File: src/rtl/seg7_to_bin.sv
// seg7_to_bin: recovers {nibble1,nibble0} from two active-low 7-seg codes once both are stable for STABLE_CYCLES; result held until out_ready.
// Latency STABLE_CYCLES edges after capture (+2 with SEG7_SYNC_EN, which adds a 2-flop input synchronizer).
module seg7_to_bin #(
  parameter int unsigned STABLE_CYCLES = 4
) (
  input  logic       clk,
  input  logic       rst_n,
  input  logic [7:0] seg0_in,
  input  logic [7:0] seg1_in,
  input  logic       out_ready,
  output logic [7:0] bin_out,
  output logic       out_valid,
  output logic       out_err
);

  typedef enum logic [1:0] {WAIT_CHG, SETTLE, HOLD} state_t;

  localparam logic [7:0] LAST_CNT = 8'(STABLE_CYCLES - 1);
  localparam logic [6:0] BLANK    = 7'h7F;

  logic [7:0] seg0_s, seg1_s;

`ifdef SEG7_SYNC_EN
  logic [7:0] seg0_m_q, seg0_s_q, seg1_m_q, seg1_s_q;

  always_ff @(posedge clk or negedge rst_n) begin
    if (!rst_n) begin
      seg0_m_q <= 8'hFF;
      seg0_s_q <= 8'hFF;
      seg1_m_q <= 8'hFF;
      seg1_s_q <= 8'hFF;
    end else begin
      seg0_m_q <= seg0_in;
      seg0_s_q <= seg0_m_q;
      seg1_m_q <= seg1_in;
      seg1_s_q <= seg1_m_q;
    end
  end

  assign seg0_s = seg0_s_q;
  assign seg1_s = seg1_s_q;
`else
  assign seg0_s = seg0_in;
  assign seg1_s = seg1_in;
`endif

  state_t     state_q;
  logic [7:0] snap0_q, snap1_q, cnt_q;
  logic [7:0] bin_q;
  logic       vld_q, err_q;

  // Returns {legal, nibble}; illegal glyphs decode to nibble 0.
  function automatic logic [4:0] dec(input logic [6:0] s);
    case (s)
      7'h40:   dec = 5'h10;
      7'h79:   dec = 5'h11;
      7'h24:   dec = 5'h12;
      7'h30:   dec = 5'h13;
      7'h19:   dec = 5'h14;
      7'h12:   dec = 5'h15;
      7'h02:   dec = 5'h16;
      7'h78:   dec = 5'h17;
      7'h00:   dec = 5'h18;
      7'h10:   dec = 5'h19;
      7'h08:   dec = 5'h1A;
      7'h03:   dec = 5'h1B;
      7'h46:   dec = 5'h1C;
      7'h21:   dec = 5'h1D;
      7'h06:   dec = 5'h1E;
      7'h0E:   dec = 5'h1F;
      default: dec = 5'h00;
    endcase
  endfunction

  logic [4:0] dec0, dec1;
  logic       chg, blank, unused_dp;

  assign dec0      = dec(snap0_q[6:0]);
  assign dec1      = dec(snap1_q[6:0]);
  assign chg       = (seg0_s[6:0] != snap0_q[6:0]) || (seg1_s[6:0] != snap1_q[6:0]);
  assign blank     = (snap0_q[6:0] == BLANK) && (snap1_q[6:0] == BLANK);
  assign unused_dp = snap0_q[7] ^ snap1_q[7];

  always_ff @(posedge clk or negedge rst_n) begin
    if (!rst_n) begin
      state_q <= WAIT_CHG;
      snap0_q <= 8'hFF;
      snap1_q <= 8'hFF;
      cnt_q   <= 8'd0;
      bin_q   <= 8'd0;
      vld_q   <= 1'b0;
      err_q   <= 1'b0;
    end else begin
      case (state_q)
        WAIT_CHG: begin
          if (chg) begin
            snap0_q <= seg0_s;
            snap1_q <= seg1_s;
            cnt_q   <= 8'd0;
            state_q <= SETTLE;
          end
        end
        SETTLE: begin
          if (chg) begin
            snap0_q <= seg0_s;
            snap1_q <= seg1_s;
            cnt_q   <= 8'd0;
          end else if (cnt_q == LAST_CNT) begin
            if (blank) begin
              state_q <= WAIT_CHG;
            end else begin
              bin_q   <= {dec1[3:0], dec0[3:0]};
              err_q   <= ~(dec1[4] & dec0[4]);
              vld_q   <= 1'b1;
              state_q <= HOLD;
            end
          end else begin
            cnt_q <= cnt_q + 8'd1;
          end
        end
        HOLD: begin
          // Inputs are ignored until the consumer takes the result.
          if (vld_q && out_ready) begin
            vld_q <= 1'b0;
            err_q <= 1'b0;
            if (chg) begin
              snap0_q <= seg0_s;
              snap1_q <= seg1_s;
              cnt_q   <= 8'd0;
              state_q <= SETTLE;
            end else begin
              state_q <= WAIT_CHG;
            end
          end
        end
        default: state_q <= WAIT_CHG;
      endcase
    end
  end

  assign bin_out   = bin_q;
  assign out_valid = vld_q;
  assign out_err   = err_q;

endmodule

File: config.mk
export PLATFORM = ihp-sg13g2
export DESIGN_NAME = seg7_to_bin
export DESIGN_NICKNAME = d
export VERILOG_FILES = /design/src/rtl/seg7_to_bin.sv
export SDC_FILE = /design/constraint.sdc
export NUM_CORES = 1
export LEC_CHECK = 0
export ABC_AREA = 1
export BUFFER_PORTS_ARGS = -buffer_cell sg13g2_buf_2
export CORE_ASPECT_RATIO = 0.75
export CORE_UTILIZATION = 25
export CTS_CLUSTER_SIZE = 8
export DETAILED_ROUTE_END_ITERATION = 8
export GPL_TIMING_DRIVEN = 0
export PLACE_DENSITY = 0.46
export SKIP_LAST_GASP = 1
export SLEW_MARGIN = 15
export SYNTH_ARGS = -nofsm -noshare
export SYNTH_HDL_FRONTEND = slang
export SYNTH_SLANG_ARGS = --single-unit
File: constraint.sdc
create_clock -name clk -period 1.21 [get_ports clk]
set_input_delay 0 -clock clk [delete_from_list [all_inputs] [get_ports clk]]
set_output_delay 0 -clock clk [all_outputs]
set_load 0.02 [all_outputs]
-- Yosys cells after proc, flatten, opt, wreduce, memory -nomap -nowiden
Cells that the tools add are included.
- register bits: 36
- word-level logic and storage cells: 99
- $add $sub $neg: 1
- equal/unequal tests: 43
- muxes and demuxes: 29
- bitwise gates (word level): 4
- reductions and logical operators: 15
- operators by type and width (operator ; count):
    5-bit case mux with 16 select lines ; 2
    7-bit equality test (second input constant) ; 10
    8-bit two-way mux ; 8
    7-bit by 5-bit equality test with 1-bit output (second input constant) ; 6
    7-bit by 6-bit equality test with 1-bit output (second input constant) ; 6
    8-bit case mux with 2 select lines ; 2
    7-bit by 2-bit equality test with 1-bit output (second input constant) ; 4
    7-bit by 4-bit equality test with 1-bit output (second input constant) ; 4
    8-bit case mux with 3 select lines ; 1
    7-bit by 3-bit equality test with 1-bit output (second input constant) ; 2
    7-bit logical NOT ; 2
    7-bit != test ; 2
    2-bit two-way mux ; 5
    2-bit != test (second input constant) ; 5
    8-bit by 1-bit adder with 8-bit output (second input constant) ; 1
    8-bit by 2-bit equality test with 1-bit output (second input constant) ; 1
    1-bit two-way mux ; 8
    4-bit AND reduction ; 2
    2-bit case mux with 3 select lines ; 1
    5-bit AND reduction ; 1
    1-bit case mux with 2 select lines ; 2
    2-bit nonzero test ; 2
    3-bit != test (second input constant) ; 1
    1-bit inverter ; 3
    other kinds (10) ; 11

-- Depth between registers and ports, before layout
Gate-level depths: netlist of run 1.
- word-level depth: 8
- gate-level depth with buffers: 11

-- Worst setup path before layout of run 1
No wires, ideal clock.
- path type: register to register
- from: reg snap1_q[2]
- to: reg bin_q[2], in the netlist bin_out[2]
- arrival time: 1.017 ns
- required time: 1.084 ns
- path slack: 0.067 ns
- cell stages (with the launch flop): 12
- path buffers: 1
- clock period less this slack: 1.143 ns
- cells stage by stage: dfrbpq_1 inv_4 nand2b_2 nand2_2 nor2_1 nand2_1 nor2_2 nand3_1 nor2_2 buf_8 o21ai_1 o21ai_1
- word-level cells in the longest chain between the ends: 4
- elaborated cells on any way between the ends: 7
- ends and longest elaborated chain (what ; line ; source):
    start, declared ; 48 ; logic [7:0] snap0_q, snap1_q, cnt_q;
    start signal, assigned ; 98 ; snap1_q <= seg1_s;
    start signal, assigned ; 106 ; snap1_q <= seg1_s;
    start signal, assigned ; 128 ; snap1_q <= seg1_s;
    7-bit equality test or 7-bit != test (tied branches) ; 81, 80 ;
    1-bit logical AND or 1-bit logical OR (tied branches) ; 81, 80 ;
    1-bit inverter (no line) ; -- ;
    4-bit AND reduction (no line) * ; -- ;
    end signal, assigned ; 112 ; bin_q <= {dec1[3:0], dec0[3:0]};
    end, declared ; 49 ; logic [7:0] bin_q;
Mark *: on every way between the ends. The rest lies on a longest branch, timed or not.
A chain may end at the register's enable or synchronous reset.

-- Worst setup path after layout of run 1
- from: reg snap1_q[5]
- to: reg snap1_q[1]
- word-level cells in the longest chain between the ends: 5
- ends and longest elaborated chain (what ; line ; source):
    7-bit != test * ; 80 ; assign chg = (seg0_s[6:0] != snap0_q[6:0]) || (seg1_s[6:0] != snap1_q[6:0]);
    1-bit logical OR * ; 80 ;
    8-bit two-way mux * ; -- ;
    8-bit two-way mux ; -- ;
    8-bit case mux with 2 select lines * ; -- ;
Mark *: on every way between the ends. The rest lies on a longest branch, timed or not. The select of a mux whose other input is x is not followed.

==> results.md, run 1 <==
- Largest family of logic cells by synthesized area: simple AND/OR/NAND/NOR gates
- Number of core rows: 28
- Mapped Cells: 323
- Worst hold path type: input pin to register
- Metal4 WL: 94 um
- Congestion Overflow GR: 0
- Area share of xor/xnor cells in the synthesized design: 3.889%
- Clk sinks: 34
- Startpoint types: register
- Critical path type: register to register
- Pin count of the biggest net entering global routing: 9
- All-Layer GR Usage: 4.931%
- Vias in the first global route: 2503
- Initial Util: 26.33%
- Hold_sp: out_ready
- Post-synthesis mux area share: 0%
- Hold path endpoint: state_q[1]
- Mapped Area: 0.004106 sq mm
- Antenna violations before repair: 0
- Worst path arrival time: between 1000 and 1500 ps
- Compound-Gate Fraction of Synth Area: under 10%
- Final Critical Period: 1280 ps
- Core Area: 0.01560 sq mm
- Total of max-cap violations: 0
- Leakage Power: between 600 and 700 nW
- First-pass GRT wire length: 14970 um
- Number of CTS-inserted buffers: 9
- NumNets Final: 448
- Final worst path period share: 105.8%
- Failing checks: negative setup slack
- Register area share after synthesis: 40.57%
- Drt pass-1 iters: 4
- Place WS: -445.6 ps
- CTS tree: done
- Chip Height: 146.0 um
- CP max FO: 8
- Clk slew on worst S/H paths: 30 ps
- Synth cell types: 28
- Via count: approximately 2300
- Die ar.: 0.02671 sq mm
- ANT cells: 0
- Synth warn: 1
- R2R depth: 14
- Detailed Route Iter0 Violations: 65
- Root buf cell: buf_8
- WL per Instance: 22.17 um
- Antenna-violating nets left: 0
- Final Hold Fails: 0
- Pins over their fanout limit: 0
- Reg2reg start: snap1_q[5]
- Hold Crit Depth: 3
- Worst-skew pair later-pin latency: 170 ps
- Metal3 wire length: 4954 um
- FF-to-FF End: snap1_q[1]
- Well Taps: 0
- Slew HR: between 80% and 90%
- Seq cells post-synth: 34
- CTS Buffer Depth: 2
- Post-route Metal2 wirelength: 4551 um
- Slew @ Worst Pin: 270.2 ps
- RSZ-0062 raised after global routing: yes
- Final WS setup: -70.27 ps
- Total Wirelength: ~9600 um
- Overall Power: ~2.7 mW
- Layout area overhead: 38.14%
- Dpl hpwl: 6900 um
- Power per cell area: 472.4 mW/mm^2
- Synth Flop Type: dfrbpq_1
- Synth Net Count: 342
- CP endpoint kind: register
- DRC: 0
- Vias per cell: between 5 and 6
- Setup_tns: -995.8 ps
- Worst Skew: between 5 and 6 ps
- Count of pins over their slew limit: 0
- CP Data Required Time: around 1300 ps
- VDD IR-drop max: between 7 and 8 mV
- # setup viols final: 27
- Final Instance Area: 0.005672 sq mm
- Post-synthesis simple-gate area fraction: 38.98%
- Hold Slack: 79.32 ps
- IO Count: 29
- CTS H-tree depth: 3
- Die Wd: 183.0 um
- Share of cells above drive strength 1: between 30% and 40%
- R2r setup slk: -70 ps
- Placed Area: 0.004422 sq mm
- Status: finished with violations
- Syn avg cell area: 12.71 sq um
- RD Place Congestion: between 0.4 and 0.5
- Fmax: approximately 780 MHz
- I/O Buffers: 26
-- kinds of logic (layout without fill, tap and decap cells) --
family | count (synthesis) | in the layout
AOI/OAI and AO/OA | 43 | 43
xor gates and xnor gates | 11 | 11
buffers and inverters | 41 | 151
DFF | 34 | 34
and+or+nand+nor | 194 | 194
-- per-layer routing --
layer	global-route usage [%]	vias to the layer above	share of wire (%)
Metal1	-	1278	-
Metal2	10.16	1030	47
Metal3	9.544	21	52
Metal4	0	0	0.98
Metal5	0	-	0
-- cells in the final DEF (no fill, tap or decap), types with 4 or more instances in the layout --
master / netlist / routed
dfrbpq_1: 34 / 19
inv_1: 28 / 32
nand2_1: 81 / 65
nand2_2: 12 / 28
o21ai_1: 35 / 35
inv_2: 3 / 5
nor2_2: 7 / 14
buf_16: 0 / 4
buf_8: 1 / 17
nand3_1: 31 / 31
buf_1: 3 / 35
xnor2_1: 9 / 9
inv_4: 5 / 5
dlygate4sd3_1: 0 / 14
nor2_1: 41 / 34
buf_2: 1 / 35
dfrbpq_2: 0 / 15
buf_4: 0 / 4
nor3_1: 8 / 5
-- worst max path at each step --
stage,startpoint,endpoint,slack (ps),depth (start not counted)
after floorplan,snap1_q[2],bin_out[2],70,11
final,snap1_q[5],snap1_q[1],-70,14
after CTS,snap0_q[4],bin_out[2],-70,13
after global placement,snap0_q[6],bin_out[2],-170,9
after detailed placement,snap0_q[6],bin_out[2],-450,11
after global routing,snap1_q[5],cnt_q[0],-180,12
-- registers in the layout (all words and copies together) (netlist names) --
name	cells
snap0_q	7
bin_out	8
out_valid	1
cnt_q	8
snap1_q	7
out_err	1
state_q	2
-- cells in the mapped netlist (5+ instances only) --
cell	n	area, sq um
a21oi_1	5	45.36
dfrbpq_1	34	1666
inv_1	28	152.4
inv_4	5	54.43
nand2_1	81	587.9
nand2_2	12	130.6
nand3_1	31	281.2
nor2_1	41	297.6
nor2_2	7	76.20
nor3_1	8	72.58
o21ai_1	35	317.5
xnor2_1	9	130.6
-- worst max-delay path, cell delays in order (launching register included) --
cell	delay, ps
dfrbpq_2	210
nand2_1	60
nand2_1	80
nor2_2	70
nand2_2	60
nor2_2	70
buf_1	90
buf_1	80
nand2_2	50
nand2_2	70
buf_2	100
buf_8	70
buf_16	70
nand2_2	40
o21ai_1	40
-- per-stage QoR --
stage          std cells  utilization (%)
3_5_place_dp         360            28.35
3_3_place_gp         349            27.84
5_1_grt              433            36.37
2_1_floorplan        323                -
4_1_cts              426            34.34
6_report             433            36.37
-- cell type report --
cell class	count	area (sq um)
fillers	1066	9925
plain buffers	5	110.7
repair buffers	95	1118
clock buffers	9	212.3
inverters	36	232.2
flip-flops and latches	34	1693
multi-input cells	248	2273
clock inverters	6	32.66
-- what timing repair did --
item,CTS,global route
hold endpoints to repair,14,0
setup buffers,38,11
setup endpoints to repair,32,33
gates cloned,0,0
hold buffers,14,0
pin swaps,11,9
resized for setup,38,46
-- report_power, final --
part | internal, mW | switching [mW]
Clock | 0.561 | 0.355
Combinational | 0.110 | 0.124
Sequential | 1.51 | 0.0188
(Power assumes the default switching activity.)
==> run 2, diff against run 1 <==
Settings changed: ABC_AREA 1 to not set, CTS_BUF_LIST set to sg13g2_buf_16, SKIP_CTS_REPAIR_TIMING set to 1.
==> results.md, run 2 <==
- Detailed Route Iter0 Violations: 237 (+260%)
- Placed Area: 0.004436 sq mm (+0.33%)
- Critical path's slowest cell: nor4_2
- Drt pass-1 iters: 4 (unchanged)
- CP endpoint kind: register
- RD Place Congestion: 0.4618 (-1.9%)
- Chip Height: 144.7 um (-0.88%)
- Mapped Area: 0.004012 sq mm (-2.3%)
- Fmax: 644.0 MHz (-18%)
- Most frequent cells after synthesis: o21ai_1, dfrbpq_1, nand2_1
- # setup viols final: 34 (+26%)
- Max incr delay on CP: 240 ps (+30 ps)
- CTS Buffer Depth: 2 (unchanged)
- Failing checks: negative setup slack
- WL per Instance: 26.82 um (+21%)
- Count of pins over their slew limit: 0 (unchanged)
- Buf/Inv on CP: 3 (-2)
- Top cell type's share of synthesized area: 41.52% (+0.96 points)
- Fill count: 1029 (-3.5%)
- Final worst path period share: 128.3% (+23 points)
- Worst Skew: 3.239 ps (-2.495 ps)
- Seq cells post-synth: 34 (unchanged)
- Antenna-violating nets left: 0 (unchanged)
- Critical path type: register to register
- Crit path cell chain: xnor2_1 > nor4_2 > nand4_1 > buf_2 > nor4_2 > buf_2 > buf_8 > mux2_1
- Vias in the first global route: 2219 (-11%)
- Slew HR: 89.96% (+0.74 points)
- Startpoint types: register
- Synth Flop Type: dfrbpq_1
- Hold Slack: 3.155 ps (-76.17 ps)
- Share of cells above drive strength 1: 21.63% (-9.8 points)
- Well Taps: 0 (unchanged)
- Root buf cell: buf_16
- Synth warn: 1 (unchanged)
- Pins over their fanout limit: 0 (unchanged)
- Syn avg cell area: 14.64 sq um (+15%)
- Register area share after synthesis: 41.52% (+0.96 points)
- CTS H-tree depth: 3 (unchanged)
- Overall Power: 3.301 mW (+23%)
- Final Hold Fails: 0 (unchanged)
- Worst-skew pair later-pin latency: 160 ps (about the same)
- Final WS setup: -342.9 ps (-272.6 ps)
- DRC: 0 (unchanged)
- I/O Buffers: 26 (unchanged)
- Final core occ: 34.75% (-1.6 points)
- Via count: 2183 (-6.3%)
- RSZ-0062 raised after global routing: yes
- Area leader, netlist: dfrbpq_1
- CP Data Required Time: 1250 ps (about the same)
- Clk slew on worst S/H paths: 20 ps (about the same)
- First-pass GRT wire length: 14310 um (-4.4%)
- Pin count of the biggest net entering global routing: 9 (unchanged)
- Antenna violations before repair: 0 (unchanged)
- Layout area overhead: 33.79%
- Congestion Overflow GR: 0 (unchanged)
- Most common cell after layout, fill and taps aside: o21ai_1
- Crit path max-delay family: simple AND/OR/NAND/NOR gates
- Worst path arrival time: 1590 ps (+270 ps)
- Number of core rows: 28 (unchanged)
- Synth Net Count: 293 (-14%)
- Worst hold path type: input pin to register
- Status: finished with violations
- Core Area: 0.01544 sq mm (-0.98%)
- IO Count: 29 (unchanged)
- Mapped Cells: 274 (-15%)
- Total Wirelength: 9547 um (-0.54%)
- Die ar.: 0.02623 sq mm (-1.8%)
- CTS tree: done
- Leakage Power: 661.2 nW (+1.7%)
- All-Layer GR Usage: 4.861% (-0.070 points)
- Top post-synthesis cells by area: dfrbpq_1, o21ai_1, xnor2_1
- Initial Util: 25.98% (-0.35 points)
- CP max FO: 8 (unchanged)
- Final Instance Area: 0.005367 sq mm (-5.4%)
- Synth cell types: 29 (+3.6%)
- ANT cells: 0 (unchanged)
- Power per cell area: 615.1 mW/mm^2 (+30%)
- VDD IR-drop max: 14.03 mV (+94%)
- Total of max-cap violations: 0 (unchanged)
- Clk sinks: 34 (unchanged)
- Slew @ Worst Pin: 251.7 ps (-18.46 ps)
- Most frequent cell after synthesis: o21ai_1
- Vias per cell: 6.132 (+14%)
- Most frequent cells in the layout: o21ai_1, buf_2, buf_1
- Die Wd: 181.3 um (-0.93%)
- Number of CTS-inserted buffers: 9 (unchanged)
- Final Critical Period: 1553 ps (+272.6 ps)
- Dpl hpwl: 7212 um (+4.5%)
- NumNets Final: 371 (-17%)
==> run 2: worst reg2reg max path, stage by stage, from the launching register on <==
cell and delay (ps):
dfrbpq_2 190, xnor2_1 110, nor4_2 240, nand4_1 150, buf_2 120, nor4_2 230
buf_2 150, buf_8 90, mux2_1 160
==> run 2: final cells by class <==
class                   instances  area [sq um]  area share, %
clock buffers                   9         408.2          7.606
repair buffers                 70         803.8          14.98
clock inverters                 6         32.66         0.6085
inverters                      12         67.13          1.251
plain buffers                  16         168.7          3.144
multi-input cells             209          2214          41.24
flip-flops and latches         34          1673          31.17
==> run 2: logic make-up after synthesis <==
group,synth area share [%]
AND/OR/NAND/NOR,29.54
buffers and inverters,5.382
multiplexers,4.071
XOR/XNOR,6.151
flip-flops,41.52
AO/OA/AOI/OAI,13.34
==> run 2: report_power, final <==
group	switching, mW	internal (mW)
combinational	0.131	0.104
sequential	0.0132	1.53
clock	0.431	1.09
total	0.575	2.73
==> run 2: final timing paths <==
check / slack, ps / start / cells after the start / end
worst max-delay path: -340 / snap0_q[0] / 8 / bin_out[3]
worst min-delay path: 3 / seg1_in[5] / 2 / snap1_q[5]
worst max register to register: -340 / snap0_q[0] / 8 / bin_out[3]
worst min register to register: 300 / bin_out[4] / 2 / bin_out[4]
max in group asynchronous: 640 / rst_n / 3 / snap1_q[3]
min in group asynchronous: 250 / rst_n / 2 / snap1_q[5]
==> run 2: metal layers <==
layer   vias up  global-route usage (%)  routed length (um)  share of wire, %
Metal2      980                   10.36                4418                46
Metal4        0                       0                 271               2.8
Metal3       55                   9.148                4858                51
Metal5        -                       0                   0                 0
Metal1     1148                       -                   -                 -
==> run 2: metrics by stage <==
step | std cells | setup TNS, ps | setup slack (ps)
2_1_floorplan | 274 | -355.8 | -93.40
3_3_place_gp | 300 | -13820 | -627.6
3_5_place_dp | 324 | -19020 | -902.0
4_1_cts | 339 | -19570 | -922.8
5_1_grt | 356 | -9692 | -445.4
6_report | 356 | -6481 | -342.9
==> run 3, diff against run 2 <==
Settings changed: GPL_TIMING_DRIVEN 0 to not set, PLACE_DENSITY 0.46 to 0.44.
==> results.md, run 3 (synthesis results as in run 2) <==
- Number of CTS-inserted buffers: 9 (unchanged)
- Antenna violations before repair: 0 (unchanged)
- Total Wirelength: 8845 um (-7.4%)
- Clk sinks: 34 (unchanged)
- Drt pass-1 iters: 6 (+2)
- Worst-skew pair later-pin latency: 160 ps (about the same)
- Final Instance Count excl. Fillers: 397 (+12%)
- RSZ-0062 raised after global routing: yes
- Root buf cell: buf_16
- Layout area overhead: 37.99%
- Hold Slack: -1.463 ps (-4.618 ps)
- Chip Height: 144.7 um (unchanged)
- Final Critical Period: 1340 ps (-212.6 ps)
- Dpl hpwl: 7001 um (-2.9%)
- Core Area: 0.01544 sq mm (unchanged)
- Placed cell count: 377 (+16%)
- Die Wd: 181.3 um (unchanged)
- I/O Buffers: 26 (unchanged)
- Detailed Route Iter0 Violations: 187 (-21%)
- Vias per cell: 5.708 (-6.9%)
- CTS H-tree depth: 3 (unchanged)
- Failing checks: negative hold slack, negative setup slack
- Congestion Overflow GR: 0 (unchanged)
- Setup_tns: -2647 ps (+3834 ps)
- Critical path type: register to register
- Vias in the first global route: 2296 (+3.5%)
- Final WS setup: -130.3 ps (+212.6 ps)
- CTS tree: done
- Clk slew on worst S/H paths: 20 ps (about the same)
- Worst Skew: 0.8571 ps (-2.381 ps)
- NumNets Final: 412 (+11%)
- WL per Instance: 22.28 um (-17%)
- Worst path arrival time: 1380 ps (-210 ps)
- CP endpoint kind: register
- Startpoint types: register
- DRC: 0 (unchanged)
- Pins over their fanout limit: 0 (unchanged)
- Via count: 2266 (+3.8%)
- Share of cells above drive strength 1: 17.38% (-4.2 points)
- Final core occ: 35.84% (+1.1 points)
- Well Taps: 0 (unchanged)
- Status: finished with violations
- Die ar.: 0.02623 sq mm (unchanged)
- Worst hold path type: input pin to register
- Count of pins over their slew limit: 0 (unchanged)
- Leakage Power: 651.4 nW (-1.5%)
- Slew HR: 90.76% (+0.80 points)
- Total of max-cap violations: 0 (unchanged)
- Initial Util: 25.98% (unchanged)
- VDD IR-drop max: 7.798 mV (-44%)
- IO Count: 29 (unchanged)
- CP Data Required Time: 1250 ps (about the same)
- # setup viols final: 34 (unchanged)
- Slew @ Worst Pin: 231.8 ps (-19.97 ps)
- Antenna-violating nets left: 0 (unchanged)
- Power per cell area: 597.8 mW/mm^2 (-2.8%)
- Fmax: 746.1 MHz (+16%)
- Pin count of the biggest net entering global routing: 9 (unchanged)
- Final worst path period share: 110.8% (-18 points)
- Most frequent cells in the layout: buf_1, buf_2, o21ai_1
- RD Place Congestion: 0.4581 (-0.80%)
- CTS Buffer Depth: 2 (unchanged)
- Place WS: -111.8 ps (+790.2 ps)
- First-pass GRT wire length: 14260 um (-0.35%)
- Most common cell after layout, fill and taps aside: buf_1
- Final Hold Fails: 2 (+2)
- Number of core rows: 28 (unchanged)
- All-Layer GR Usage: 4.709% (-0.15 points)
- ANT cells: 0 (unchanged)
- CP max FO: 7 (-1)
-- run 3: cell count changes in the layout (fill, tap and decap cells not counted), moves of 3 or more --
cell | before | now
dlygate4sd3_1 | 7 | 4
dfrbpq_2 | 4 | 1
nand2_1 | 17 | 30
dfrbpq_1 | 30 | 33
buf_4 | 0 | 3
buf_2 | 34 | 39
buf_1 | 34 | 72
nand2_2 | 14 | 1
-- run 3: power breakdown --
group	switching, mW	internal [mW]
logic	0.129	0.118
registers	0.0111	1.53
clock network	0.431	1.09
-- run 3: through the flow --
step	instance area, sq um	hold WS, ps	power, mW
6_report	5536	-1.463	3.309
5_1_grt	5536	1.227	3.410
4_1_cts	5376	-19.63	3.322
3_5_place_dp	4935	159.4	1.783
3_3_place_gp	4935	156.9	1.787
2_1_floorplan	4026	81.26	1.670
-- run 3: worst max-delay path: stages (launching register included) --
cell and delay (ps):
dfrbpq_1 180, xnor2_1 90, nor4_1 150, buf_2 120, nand4_1 150, nor4_2 170
buf_2 120, buf_8 90, buf_8 70, nor2_2 30, a21oi_2 50
-- run 3: routing by layer --
metal,up-vias,wire length [um],GRT usage (%)
Metal4,0,83,0
Metal1,1230,-,-
Metal3,21,4514,8.640
Metal2,1015,4247,10.33
Metal5,-,0,0
-- run 3: cell type report --
| type | instances | area, sq um |
|---|---|---|
| Fill cell | 1027 | 9908 |
| Multi-Input combinational cell | 209 | 2163 |
| Sequential cell | 34 | 1667 |
| Timing Repair Buffer | 127 | 1198 |
| Clock buffer | 9 | 408.2 |
| Inverter | 12 | 67.13 |
| Clock inverter | 6 | 32.66 |
-- run 3: final timing paths --
path | from | to | slack (ps) | cells after the start
min in group asynchronous | rst_n | snap0_q[3] | 80 | 1
max in group asynchronous | rst_n | snap1_q[0] | 730 | 3
worst max register to register | snap1_q[1] | bin_out[4] | -130 | 10
worst min-delay path | seg1_in[5] | snap1_q[5] | -1 | 2
worst min register to register | bin_out[7] | bin_out[7] | 300 | 2
worst max-delay path | snap1_q[1] | bin_out[4] | -130 | 10
